### config.mk
export PLATFORM = ihp-sg13g2
export DESIGN_NAME = mem_access_stage
export DESIGN_NICKNAME = d
export VERILOG_FILES = /design/src/rtl/mem_access_stage.sv
export SDC_FILE = /design/constraint.sdc
export NUM_CORES = 1
export LEC_CHECK = 0
export ABC_CLOCK_PERIOD_IN_PS = 900
export BUFFER_PORTS_ARGS = -buffer_cell sg13g2_buf_2
export CORE_MARGIN = 35
export CORE_UTILIZATION = 40
export DETAILED_ROUTE_END_ITERATION = 7
export HOLD_SLACK_MARGIN = 0.02
export PLACE_DENSITY = 0.71
export SYNTH_ARGS = -nofsm -noshare
export SYNTH_HDL_FRONTEND = slang
export SYNTH_SLANG_ARGS = --single-unit
### constraint.sdc
create_clock -name CLK -period 0.9 [get_ports CLK]
set_input_delay 0.18 -clock CLK [delete_from_list [all_inputs] [get_ports CLK]]
set_output_delay 0.18 -clock CLK [all_outputs]
set_load 0.005 [all_outputs]
### src/rtl/mem_access_stage.sv
// MEM stage of the 16-bit pipeline: data-memory / serial-IO access over req/ack, branch resolve, MEM/WB register.
// Optional access watchdog enabled with `define MEM_TIMEOUT_EN (errOut tied low otherwise).
module mem_access_stage #(
    parameter int ADDR_W         = 16,
    parameter int DATA_W         = 16,
    parameter int TIMEOUT_CYCLES = 64
) (
    input  logic              CLK,
    input  logic              RST,
    input  logic [1:0]        writeSpecRegIn,
    input  logic              memtoRegIn,
    input  logic              regWriteIn,
    input  logic [1:0]        memReadIn,
    input  logic [1:0]        memWriteIn,
    input  logic              branchIn,
    input  logic              zerobitIn,
    input  logic [15:0]       PCIn,
    input  logic [15:0]       ALUResultIn,
    input  logic [15:0]       dataIn,
    input  logic [2:0]        registerToWriteIdIn,
    output logic              memReq,
    output logic              memWe,
    output logic              memSel,
    output logic [ADDR_W-1:0] memAddr,
    output logic [DATA_W-1:0] memWData,
    input  logic              memAck,
    input  logic [DATA_W-1:0] memRData,
    output logic              stallOut,
    output logic              branchTakenOut,
    output logic [15:0]       branchTargetOut,
    output logic [1:0]        writeSpecRegOut,
    output logic              memtoRegOut,
    output logic              regWriteOut,
    output logic [2:0]        registerToWriteIdOut,
    output logic [15:0]       ALUResultOut,
    output logic [15:0]       memDataOut,
    output logic              errOut
);

    typedef enum logic [1:0] {IDLE, WAIT, DONE} stateT;

    stateT stateReg, stateNext;

    logic rdAcc, wrAcc, anyAcc, accSel;
    logic finish, timeoutHit;

    // Control fields of the in-flight instruction, committed to MEM/WB on completion
    logic [1:0]  capSpecReg;
    logic        capMemtoReg;
    logic        capRegWrite;
    logic [2:0]  capRegId;
    logic [15:0] capAlu;
    logic        capIsRead;

    assign rdAcc  = (memReadIn == 2'b01) || (memReadIn == 2'b10);
    assign wrAcc  = (memWriteIn == 2'b01) || (memWriteIn == 2'b10);
    assign anyAcc = rdAcc || wrAcc;
    assign accSel = wrAcc ? memWriteIn[1] : memReadIn[1];

    assign branchTakenOut  = branchIn & zerobitIn;
    assign branchTargetOut = PCIn;
    assign stallOut        = (stateReg == WAIT);
    assign finish          = (stateReg == WAIT) && (memAck || timeoutHit);

`ifdef MEM_TIMEOUT_EN
    localparam int CNT_W = $clog2(TIMEOUT_CYCLES + 1);

    logic [CNT_W-1:0] waitCntReg;
    logic             errReg;

    assign timeoutHit = (stateReg == WAIT) && (waitCntReg == CNT_W'(TIMEOUT_CYCLES - 1));
    assign errOut     = errReg;

    always_ff @(posedge CLK) begin
        if (RST) begin
            waitCntReg <= '0;
            errReg     <= 1'b0;
        end else begin
            if (stateReg != WAIT)
                waitCntReg <= '0;
            else
                waitCntReg <= waitCntReg + 1'b1;
            // An ack on the deadline cycle still counts as a good completion
            if (timeoutHit && !memAck)
                errReg <= 1'b1;
        end
    end
`else
    assign timeoutHit = 1'b0;
    assign errOut     = 1'b0;
`endif

    always_ff @(posedge CLK) begin
        if (RST)
            stateReg <= IDLE;
        else
            stateReg <= stateNext;
    end

    always_comb begin
        stateNext = stateReg;
        case (stateReg)
            IDLE, DONE: stateNext = anyAcc ? WAIT : IDLE;
            WAIT:       if (memAck || timeoutHit) stateNext = DONE;
            default:    stateNext = IDLE;
        endcase
    end

    always_ff @(posedge CLK) begin
        if (RST) begin
            memReq               <= 1'b0;
            memWe                <= 1'b0;
            memSel               <= 1'b0;
            memAddr              <= '0;
            memWData             <= '0;
            writeSpecRegOut      <= '0;
            memtoRegOut          <= 1'b0;
            regWriteOut          <= 1'b0;
            registerToWriteIdOut <= '0;
            ALUResultOut         <= '0;
            memDataOut           <= '0;
            capSpecReg           <= '0;
            capMemtoReg          <= 1'b0;
            capRegWrite          <= 1'b0;
            capRegId             <= '0;
            capAlu               <= '0;
            capIsRead            <= 1'b0;
        end else begin
            case (stateReg)
                IDLE, DONE: begin
                    if (anyAcc) begin
                        memReq          <= 1'b1;
                        memWe           <= wrAcc;
                        memSel          <= accSel;
                        memAddr         <= ALUResultIn[ADDR_W-1:0];
                        memWData        <= dataIn[DATA_W-1:0];
                        capSpecReg      <= writeSpecRegIn;
                        capMemtoReg     <= memtoRegIn;
                        capRegWrite     <= regWriteIn;
                        capRegId        <= registerToWriteIdIn;
                        capAlu          <= ALUResultIn;
                        capIsRead       <= !wrAcc;
                        // Bubble into WB until the access completes
                        regWriteOut     <= 1'b0;
                        writeSpecRegOut <= '0;
                    end else begin
                        writeSpecRegOut      <= writeSpecRegIn;
                        memtoRegOut          <= memtoRegIn;
                        regWriteOut          <= regWriteIn;
                        registerToWriteIdOut <= registerToWriteIdIn;
                        ALUResultOut         <= ALUResultIn;
                        memDataOut           <= '0;
                    end
                end
                WAIT: begin
                    if (finish) begin
                        memReq               <= 1'b0;
                        writeSpecRegOut      <= capSpecReg;
                        memtoRegOut          <= capMemtoReg;
                        regWriteOut          <= capRegWrite;
                        registerToWriteIdOut <= capRegId;
                        ALUResultOut         <= capAlu;
                        if (!capIsRead)
                            memDataOut <= '0;
                        else if (memAck)
                            memDataOut <= memRData[15:0];
                        else
                            memDataOut <= 16'hFFFF;
                    end
                end
                default: ;
            endcase
        end
    end

endmodule

# Yosys cells after proc, flatten, opt, wreduce, memory -nomap -nowiden
# Index checks and enable logic that the tools add are counted.
# totals
reg_bits	84
input_bits	80
output_inout_bits	93
wordCells	67
# classes
eq_ne	10
mux	27
bitwise_logic	1
reduce_logical	12
# ops
operator	n
$mux W16	6
$pmux W16 S2	2
$mux W1	8
$pmux W2 S2	2
$eq A2 B1 Y1 const B	3
$eq A2 B2 Y1 const B	3
$mux W2	3
$mux W3	2
$ne A2 B2 Y1 const B	3
$pmux W1 S2	3
$pmux W3 S2	1
$reduce_and A3 Y1	2
$reduce_and A2 Y1	2
$logic_or A1 B1 Y1	3
$logic_not A2 Y1	1
$ne A2 B1 Y1 const B	1
$reduce_bool A2 Y1	1
$reduce_or A2 Y1	1
$and A1 B1 Y1	1
$logic_and A1 B1 Y1	1
$logic_not A1 Y1	1

# Depth between registers and ports, before layout
# Gate-level depths: netlist (run 1).
# depth
ltp_word	5
ltp_mapped	7
depth_no_buf	4

# Worst setup path after synthesis (run 1)
# OpenSTA, ideal clock, no wires.
# synth_path
path_type	input port to flip-flop
from	input port memWriteIn[1]
to	register memDataOut[10]
setup_time_ps	126
arrival_time_ps	850
required_ps	774
slack_ps	-77
path_stages	7
n_path_buf	3
path_cell_list	xnor2_1 > a21o_1 > buf_8 > a21o_1 > buf_8 > buf_8 > o21ai_1
# synth_via
elab_chain_cells	5
elab_cells_between_ends	6
cone_classes	eq/ne: 3; reduce/logical: 3
# synth_lines
element	line_no	source
start, declared	14	input logic [1:0] memWriteIn,
$eq A2 B1 Y1 / $eq A2 B2 Y1 (equally long branches)	56	assign wrAcc = (memWriteIn == 2'b01) || (memWriteIn == 2'b10);
$logic_or A1 B1 Y1 (*)	56	
$logic_or A1 B1 Y1 (*)	57	assign anyAcc = rdAcc || wrAcc;
$ne A2 B2 Y1 (no source line) (*)	--	
$reduce_and A3 Y1 (no source line) (*)	--	
end signal, assigned	166	memDataOut <= memRData[15:0];
end, declared	36	output logic [15:0] memDataOut,
# Every way passes the cells marked *; elsewhere a longest branch is shown, timed or not.
# A chain may end at the register's enable or synchronous reset.

# Worst setup path after layout (run 1)
# layout_path
from	register stateReg[1]
to	output port stallOut
# layout_via
elab_chain_cells	1
# layout_lines
element	line_no	source
start, declared	42	stateT stateReg, stateNext;
start signal, assigned	97	stateReg <= stateNext;
$eq A2 B1 Y1	62	assign stallOut = (stateReg == WAIT);
end, declared	28	output logic stallOut,
# No other way between the ends.

==> results.py, run 1 <==
metrics = {
    "sta": {
        "worst_pin_slew_ns": 0.198,
        "post-route-period-util": 1.17,
        "whs_ns": 0.0892,
        "layout_min_cycle_time_ns": 1.05,
        "timing.fmax_mhz": 950,
        "fin_ws_ns": -0.153,
        "number_of_hold_violations_in_the_final_report": 0,
        "setup_repair_after_global_routing_missed_its_margin": "yes",
        "max-slew-margin-rel": 0.921,
        "pins_over_their_fanout_limit": 1,
        "clock-skew-final_ns": 0.00741,
        "slew_viol_final": 0,
        "report.final.setup_viol": 81,
    },
    "worst_setup_path": {
        "type_of_element_launching_the_critical_path": "flop",
        "cp_cell_sequence": "nand2b_2 > buf_8 > buf_16 > inv_8 > buf_8",
        "critical_path.max_fanout": 2,
        "worst-endpoint-arrival_ns": 0.87,
        "slowest_delay_ns": 0.18,
        "critPathKind": "flop to primary output",
        "worst_path_max_delay_cell": "dfrbpq_1",
        "cp_common_cell": "buf_8",
        "reg2reg_slack_ns": -0.15,
        "timing.critical_path.to_type": "primary output",
        "worst_ep_required_time_ns": 0.72,
    },
    "routing": {
        "drt_iter0_markers": 254,
        "via_per_inst": 5.05,
        "postRouteAntennaNets": 0,
        "first_pass_iters": 4,
        "detail_route.wirelength_um": 20600,
        "route.detailed.wl_per_inst_um": 26.7,
        "vias": 3896,
        "drc": 0,
    },
    "job": {
        "maxCapViolCount": 0,
    },
    "finish": {
        "layout.area.seq_mm2": 0.00412,
        "fillCellCount": 788,
        "post_layout_nonfiller_instances": 771,
        "diodes": 0,
        "post_layout_nets": 841,
        "multi_input_area_mm2": 0.00272,
        "area.growth.synth_to_final_pct": 60.0,
        "drive_above_1_share": 0.322,
    },
    "floorplanning": {
        "die_height_um": 204,
        "dieWidth_um": 204,
        "core_area_mm2": 0.0171,
        "floorplan.die_area_mm2": 0.0416,
        "initial_utilization": 0.418,
        "std_cell_rows": 34,
        "top_level_ports": 173,
        "n_tap_cell": 0,
    },
    "yosys": {
        "netlist_instances": 424,
        "synth.ff_latch_count": 84,
        "yosysUniqueCellTypes": 25,
        "ys_seq_area_frac": 0.574,
        "synth.yosys.warnings": 1,
        "synth_area_per_cell_um2": 16.9,
        "synth_area_mm2": 0.00717,
    },
    "global_route": {
        "globalRoute.busiestLayer": "Metal2",
        "grt_util_all_layers": 0.0629,
        "antenna_found_initial": 0,
        "grt_pass1_wl_um": 29300,
        "globalRoutemetal2Util": 0.163,
        "grt_max_degree": 17,
        "gr-usage-metal3": 0.0954,
        "first_global_vias": 3956,
        "global_route_metal4_usage": 0.000103,
        "globalRoute.totalOverflow": 0,
    },
    "cts": {
        "clkSinkCount": 84,
        "ctsLongestPathBuffers": 2,
        "cts_htree_levels": 4,
        "clk_transition_reported_paths_ns": 0.04,
        "cts-buffers-inserted": 17,
        "tritoncts_clock_tree": "built",
        "cts.root.buffer_cell": "buf_4",
        "worst_skew_pair.late_latency_ns": 0.34,
    },
    "status": {
        "violations": "max-fanout violations, negative setup slack",
        "status": "finished with violations",
    },
    "placed_design": {
        "gpl_wtd_cong": 0.530,
        "portBuffers": 139,
        "dp.cells": 672,
        "detailed_place_hpwl_um": 15500,
    },
    "power_and_ir_drop": {
        "total_power_w": 0.00994,
        "p_per_area_mw_per_mm2": 866,
        "p_leak_nw": 457,
        "worst_ir_drop_on_vdd_mv": 9.95,
    },
    "hold_path": {
        "timing.hold.worst.class": "input port to flop",
    },
}
[placed cells by master (no fill, tap or decap), types with 8 or more instances in the layout]
cell / Yosys / final
buf_2: 13 / 155
nand2_1: 96 / 88
tiehi: 1 / 84
dfrbpq_1: 84 / 83
dlygate4sd3_1: 0 / 55
a21oi_1: 63 / 52
buf_1: 32 / 47
buf_8: 4 / 32
inv_1: 20 / 31
nor3_1: 46 / 25
nor3_2: 0 / 21
mux2_1: 20 / 20
o21ai_1: 16 / 16
a21oi_2: 0 / 11
nand2_2: 0 / 8
buf_16: 0 / 8
[layer usage]
layer / wire, um / part of all wire / up-vias
Metal3: 8380 / 0.41 / 95
Metal4: 408 / 0.020 / 0
Metal5: 0 / 0 / -
Metal2: 11800 / 0.57 / 1747
Metal1: - / - / 2054
[synthesized netlist by cell type, drive strengths merged]
cell type	n	area share
tielo	1	0.0010
buf	50	0.064
and2	3	0.0038
or2	3	0.0038
mux2	20	0.051
nand2	96	0.097
nor3	46	0.058
a21oi	63	0.080
xnor2	2	0.0040
nor2b	1	0.0013
a21o	2	0.0035
and3	1	0.0018
o21ai	16	0.020
a22oi	3	0.0045
nor4	1	0.0030
dfrbpq	84	0.57
inv	20	0.015
nor2	7	0.0071
nand2b	3	0.0046
a221oi	1	0.0020
tiehi	1	0.0010
[flip-flops by register name (all words and copies together) (netlist names)]
register,cells
memWe,1
memtoRegOut,1
writeSpecRegOut,2
capRegWrite,1
capAlu,16
capRegId,3
memDataOut,16
capMemtoReg,1
memReq,1
capIsRead,1
memSel,1
stateReg,2
registerToWriteIdOut,3
capSpecReg,2
memWData,16
ALUResultOut,16
regWriteOut,1
[power breakdown]
group          total, W  internal [W]  switching [W]
Clock           0.00240       0.00138        0.00102
Sequential      0.00559       0.00547       0.000117
Combinational   0.00196       0.00110       0.000859
Total           0.00994       0.00795        0.00199
[area by class of cell]
cell class                 count  share of cell area
clock inverter                12             0.00569
tie                           85              0.0537
multi-input combinational    268               0.237
clock buffer                  17              0.0341
inverter                      20              0.0106
sequential                    84               0.359
timing repair buffer         285               0.300
[critical path: cells and delay by family, from the launching register on]
family	cells	cell delay (ns)
flops	1	0.18
simple gates	1	0.12
buf+inv	4	0.24
[worst paths after layout]
path	start	endpoint	depth (start not counted)
worst max-delay path	stateReg[1]	stallOut	5
worst max register to register	stateReg[1]	ALUResultOut[2]	8
worst min register to register	ALUResultOut[5]	ALUResultOut[5]	2
worst min-delay path	memAck	memReq	3
[cell families (layout without fill, tap and decap cells)]
kind of cell,Yosys count,count (layout),share of synthesized area
multiplexers,20,20,0.0506
other,2,85,0.00202
flip-flops,84,84,0.574
AO/OA/AOI/OAI,85,85,0.110
XOR/XNOR,2,2,0.00405
buffers and inverters,70,334,0.0792
AND/OR/NAND/NOR,161,161,0.181
[through the flow]
stage / util / setup TNS, ns / area [um2] / setup slack (ns)
6_report: 0.669 / -5.22 / 11500 / -0.153
2_1_floorplan: - / -0.924 / 7820 / -0.0736
3_3_place_gp: 0.547 / -12.21 / 9380 / -0.189
3_5_place_dp: 0.547 / -14.07 / 9380 / -0.228
4_1_cts: 0.641 / -2.69 / 11000 / -0.170
5_1_grt: 0.669 / -8.68 / 11500 / -0.211
[repair_timing]
action | 4_1_cts | 5_1_grt
endpoints found under the setup margin | 71 | 79
setup buffers | 7 | 9
gates resized for setup | 32 | 61
hold buffers | 53 | 2
endpoints found under the hold margin | 53 | 2
pin swaps | 2 | 6
Note: power is estimated with default switching activity, not from simulation.
==> inputs of run 2 (changes only) <==
--- a/config.mk
+++ b/config.mk
@@ -5,13 +5,14 @@
 export SDC_FILE = /design/constraint.sdc
 export NUM_CORES = 1
 export LEC_CHECK = 0
-export ABC_CLOCK_PERIOD_IN_PS = 900
+export ABC_CLOCK_PERIOD_IN_PS = 1200
 export BUFFER_PORTS_ARGS = -buffer_cell sg13g2_buf_2
 export CORE_MARGIN = 35
 export CORE_UTILIZATION = 40
 export DETAILED_ROUTE_END_ITERATION = 7
 export HOLD_SLACK_MARGIN = 0.02
-export PLACE_DENSITY = 0.71
+export PLACE_DENSITY = 0.68
+export REMOVE_ABC_BUFFERS = 1
 export SYNTH_ARGS = -nofsm -noshare
 export SYNTH_HDL_FRONTEND = slang
 export SYNTH_SLANG_ARGS = --single-unit
==> constraint.sdc (replaced) <==
create_clock -name CLK -period 1.2 [get_ports CLK]
set_input_delay 0.24 -clock CLK [delete_from_list [all_inputs] [get_ports CLK]]
set_output_delay 0.24 -clock CLK [all_outputs]
set_load 0.005 [all_outputs]
==> results.py, run 2 (synthesis results as in run 1) <==
metrics = {
    "cts": {
        "clkSinkCount": 84,
        "cts-buffers-inserted": 17,
        "cts_htree_levels": 4,
        "hold_buffers": 0,
        "ctsLongestPathBuffers": 2,
        "worst_skew_pair.late_latency_ns": 0.33,
        "tritoncts_clock_tree": "built",
        "clk_transition_reported_paths_ns": 0.04,
        "cts.root.buffer_cell": "buf_4",
    },
    "floorplanning": {
        "die_height_um": 204,
        "std_cell_rows": 34,
        "dieWidth_um": 204,
        "floorplan.die_area_mm2": 0.0416,
        "core_area_mm2": 0.0171,
        "top_level_ports": 173,
        "n_tap_cell": 0,
        "initial_utilization": 0.418,
    },
    "global_route": {
        "antenna_found_initial": 0,
        "first_global_vias": 3775,
        "grt_max_degree": 17,
        "globalRoute.totalOverflow": 0,
        "gr-usage-metal3": 0.103,
        "grt_util_all_layers": 0.0590,
        "globalRoute.busiestLayer": "Metal2",
        "globalRoutemetal2Util": 0.136,
        "global_route_metal4_usage": 0,
        "grt_pass1_wl_um": 27300,
    },
    "placed_design": {
        "detailed_place_hpwl_um": 15500,
        "gpl_wtd_cong": 0.594,
        "portBuffers": 139,
        "placement.cell_area_mm2": 0.00912,
    },
    "sta": {
        "clock-skew-final_ns": 0.00232,
        "pins_over_their_fanout_limit": 1,
        "slew_viol_final": 0,
        "worst_pin_slew_ns": 0.190,
        "report.final.setup_viol": 0,
        "number_of_hold_violations_in_the_final_report": 0,
        "post-route-period-util": 0.935,
        "setup_repair_after_global_routing_missed_its_margin": "no",
        "layout_min_cycle_time_ns": 1.12,
        "timing.fmax_mhz": 891,
        "max-slew-margin-rel": 0.924,
    },
    "finish": {
        "drive_above_1_share": 0.270,
        "area.growth.synth_to_final_pct": 34.0,
        "post_layout_nets": 752,
        "layout_common_cells": "buf_2 (152), nand2_1 (96), tiehi (84), dfrbpq_1 (83), a21oi_1 (63)",
        "fillCellCount": 1001,
        "diodes": 0,
        "layout_commonest_cell": "buf_2",
        "finalCoreUtilization": 0.560,
        "layout.cell_area.non_filler_mm2": 0.00961,
    },
    "routing": {
        "drc": 0,
        "postRouteAntennaNets": 0,
        "detail_route.wirelength_um": 18600,
        "first_pass_iters": 4,
        "vias": 3418,
        "drt_iter0_markers": 96,
        "via_per_inst": 5.01,
        "route.detailed.wl_per_inst_um": 27.3,
    },
    "power_and_ir_drop": {
        "worst_ir_drop_on_vdd_mv": 15.9,
        "p_leak_nw": 517,
        "total_power_w": 0.00695,
        "p_per_area_mw_per_mm2": 723,
    },
    "worst_setup_path": {
        "critical_path.max_fanout": 8,
        "worst-endpoint-arrival_ns": 0.88,
        "worst_ep_required_time_ns": 0.96,
        "type_of_element_launching_the_critical_path": "flop",
        "critPathKind": "flop to primary output",
        "timing.critical_path.to_type": "primary output",
    },
    "hold_path": {
        "timing.hold.worst.class": "input port to flop",
    },
    "status": {
        "violations": "max-fanout violations",
        "status": "finished with violations",
    },
    "job": {
        "maxCapViolCount": 0,
    },
}
==> run 2: cell count changes in the layout (fill, tap and decap cells not counted), sizes merged <==
cell	delta
dlygate4sd3	-55
buf	-34
==> run 2: final timing paths <==
path	from	to	slack (ns)	depth (start not counted)
hold reg to reg	memtoRegOut	memtoRegOut	0.29	2
hold / removal	memRData[15]	memDataOut[15]	0.07	3
setup reg to reg	stateReg[0]	memWData[8]	0.14	6
setup / recovery	stateReg[1]	stallOut	0.08	4
==> run 2: layout make-up <==
type                    instances  area [um2]  area share
clock buffers                  17         392      0.0408
clock inverters                12        65.3     0.00680
inverters                      20         111      0.0115
multi-input cells             268        2480       0.258
flip-flops and latches         84        4120       0.428
tie cells                      85         617      0.0642
repair buffers                196        1830       0.191
==> run 2: metal layers <==
layer   vias up  routed length (um)
Metal1     1871                   -
Metal2     1523                9360
Metal3       24                9010
Metal4        0                 239
Metal5        -                   0
==> run 2: critical path, cell delays in order (launching register included) <==
cell and delay (ns):
dfrbpq_1 0.18, nand2b_2 0.13, buf_8 0.11, inv_2 0.05, buf_2 0.09
==> run 2: repair_timing <==
action,CTS,global route
setup buffers,1,1
cloned,0,0
hold endpoints to repair,0,0
resized for setup,2,2
setup endpoints to repair,1,3
==> run 2: report_power, final <==
| part | switching (W) | internal [W] |
|---|---|---|
| sequential | 0.0000863 | 0.00410 |
| combinational | 0.000509 | 0.000469 |
| clock | 0.000750 | 0.00103 |
==> run 2: through the flow <==
stage                     setup TNS (ns)  std cells  hold slack [ns]  setup WS (ns)
after floorplan                   -52.07        457            0.270         -0.760
after global placement                 0        651            0.282         0.0249
after detailed placement         -0.0604        651            0.282        -0.0169
after CTS                              0        681           0.0488         0.0248
after global routing                   0        682           0.0406         0.0216
final                                  0        682           0.0661         0.0778
==> inputs of run 3 (changes only) <==
--- a/config.mk
+++ b/config.mk
@@ -6,12 +6,13 @@
 export NUM_CORES = 1
 export LEC_CHECK = 0
 export ABC_CLOCK_PERIOD_IN_PS = 1200
-export BUFFER_PORTS_ARGS = -buffer_cell sg13g2_buf_2
 export CORE_MARGIN = 35
 export CORE_UTILIZATION = 40
+export CTS_CLUSTER_SIZE = 8
 export DETAILED_ROUTE_END_ITERATION = 7
+export DONT_BUFFER_PORTS = 1
 export HOLD_SLACK_MARGIN = 0.02
-export PLACE_DENSITY = 0.68
+export MAX_ROUTING_LAYER = Metal4
 export REMOVE_ABC_BUFFERS = 1
 export SYNTH_ARGS = -nofsm -noshare
 export SYNTH_HDL_FRONTEND = slang
==> results.py, run 3 (synthesis results as in run 1) <==
metrics = {
    "global_route": {
        "first_global_vias": 3302,
        "grt_pass1_wl_um": 26200,
        "grt_util_all_layers": 0.0798,
        "globalRoutemetal2Util": 0.130,
        "grt_max_degree": 71,
        "globalRoute.busiestLayer": "Metal2",
        "global_route_metal4_usage": 0,
        "gr-usage-metal3": 0.103,
        "globalRoute.totalOverflow": 0,
        "antenna_found_initial": 0,
    },
    "worst_setup_path": {
        "worst_ep_required_time_ns": 0.96,
        "timing.critical_path.to_type": "primary output",
        "worst-r2r-cell-count": 6,
        "type_of_element_launching_the_critical_path": "flop",
        "critical_path.max_fanout": 8,
        "critPathKind": "flop to primary output",
        "reg2reg_slack_ns": 0.13,
        "regToRegStartpoint": "stateReg[1]",
        "regToRegEndpoint": "memtoRegOut",
        "worst-endpoint-arrival_ns": 0.87,
    },
    "finish": {
        "drive_above_1_share": 0.0760,
        "fillCellCount": 934,
        "layout_common_cells": "nand2_1 (96), tiehi (84), dfrbpq_1 (83), a21oi_1 (63), nor3_1 (46)",
        "post_layout_nets": 649,
        "area.growth.synth_to_final_pct": 25.6,
        "layout_commonest_cell": "nand2_1",
        "finalCoreUtilization": 0.525,
        "diodes": 0,
    },
    "sta": {
        "layout_min_cycle_time_ns": 1.11,
        "report.final.setup_viol": 0,
        "timing.fmax_mhz": 905,
        "post-route-period-util": 0.921,
        "max-slew-margin-rel": 0.894,
        "setup_repair_after_global_routing_missed_its_margin": "no",
        "worst_pin_slew_ns": 0.265,
        "whs_ns": -0.0393,
        "clock-skew-final_ns": 0.00478,
        "number_of_hold_violations_in_the_final_report": 57,
        "fin_ws_ns": 0.0949,
        "slew_viol_final": 0,
        "final.setup.tns_ns": 0,
        "pins_over_their_fanout_limit": 1,
    },
    "cts": {
        "ctsLongestPathBuffers": 2,
        "cts.root.buffer_cell": "buf_4",
        "worst_skew_pair.late_latency_ns": 0.34,
        "tritoncts_clock_tree": "built",
        "cts_htree_levels": 4,
        "cts-buffers-inserted": 17,
        "clk_transition_reported_paths_ns": 0.03,
        "clkSinkCount": 84,
    },
    "power_and_ir_drop": {
        "p_per_area_mw_per_mm2": 756,
        "p_leak_nw": 566,
        "seqPwrFrac": 0.625,
        "p_sw_frac": 0.188,
        "cellInternalPower_w": 0.00553,
        "comb_power_share": 0.116,
        "share_clk_of_total_power": 0.259,
        "p_sw_w": 0.00128,
        "worst_ir_drop_on_vdd_mv": 8.45,
        "total_power_w": 0.00681,
    },
    "floorplanning": {
        "die_height_um": 204,
        "core_area_mm2": 0.0171,
        "n_tap_cell": 0,
        "dieWidth_um": 204,
        "initial_utilization": 0.418,
        "floorplan.die_area_mm2": 0.0416,
        "top_level_ports": 173,
        "std_cell_rows": 34,
    },
    "hold_path": {
        "timing.hold.worst.class": "input port to flop",
        "hold-path-cell-count": 1,
        "min-delay-start": "RST",
        "whs_endpoint": "memWData[0]",
    },
    "routing": {
        "drt_iter0_markers": 133,
        "detail_route.wirelength_um": 18400,
        "vias": 3171,
        "via_per_inst": 5.48,
        "drc": 0,
        "postRouteAntennaNets": 0,
        "route.detailed.wl_per_inst_um": 31.7,
        "first_pass_iters": 4,
    },
    "status": {
        "violations": "negative hold slack, max-fanout violations",
        "status": "finished with violations",
    },
    "placed_design": {
        "portBuffers": 0,
        "gpl_wtd_cong": 0.712,
        "detailed_place_hpwl_um": 14100,
        "pre_cts_ws_ns": -0.00895,
    },
    "job": {
        "maxCapViolCount": 0,
    },
}
==> run 3: cell types whose count changed in the layout (fill, tap and decap cells not counted) <==
cell,before,now
buf_2,152,12
dlygate4sd3_1,0,45
buf_1,33,25
buf_4,6,7
buf_8,22,21
==> run 3: final cells by class <==
type	count	area, um2	area share
Clock buffer	17	392	0.0435
Clock inverter	12	65.3	0.00725
Tie cell	85	617	0.0685
Inverter	20	111	0.0123
Sequential cell	84	4120	0.457
Timing Repair Buffer	93	1230	0.137
Multi-Input combinational cell	268	2480	0.275
==> run 3: power groups by stage <==
| stage | Sequential (W) | Clock (W) | Combinational [W] |
|---|---|---|---|
| 6_report | 0.00426 | 0.00177 | 0.000789 |
| 3_3_place_gp | 0.00431 | 0 | 0.000654 |
| 4_1_cts | 0.00427 | 0.00182 | 0.000753 |
| 5_1_grt | 0.00429 | 0.00192 | 0.000868 |
| 3_5_place_dp | 0.00431 | 0 | 0.000672 |
| 2_1_floorplan | 0.00422 | 0 | 0.000443 |
==> run 3: critical path, stage by stage, from the launching register on <==
cell	delay [ns]
dfrbpq_1	0.18
nand2b_2	0.09
buf_4	0.13
inv_2	0.05
buf_2	0.08
==> run 3: per-layer routing <==
layer   vias to the layer above  routed length, um  part of all wire
Metal4                        0                123            0.0067
Metal2                     1464               9310              0.51
Metal5                        -                  0                 0
Metal3                       36               8940              0.49
Metal1                     1671                  -                 -
==> run 3: worst max path at each step <==
stage                              from               to  slack, ns
final                       stateReg[1]         stallOut       0.09
after global routing        stateReg[1]         stallOut       0.02
after CTS                   stateReg[1]         stallOut       0.02
after detailed placement  memWriteIn[1]     memWData[10]     -0.009
after global placement    memWriteIn[1]  ALUResultOut[4]       0.03
after floorplan           memWriteIn[1]  ALUResultOut[0]      -0.76
==> run 3: through the flow <==
step	instance area, um2	std cells	hold WS (ns)
finish	9010	579	-0.0393
detailed placement	7780	502	0.287
global placement	7780	502	0.281
CTS	8810	566	-0.0297
global route	9010	579	-0.0634
floorplan	7320	457	0.270
==> run 3: repair_timing <==
action | CTS | global route
hold buffers | 34 | 11
gates resized for setup | 3 | 3
endpoints found under the hold margin | 77 | 45
setup buffers | 1 | 2
pin swaps | 0 | 1
endpoints found under the setup margin | 1 | 13
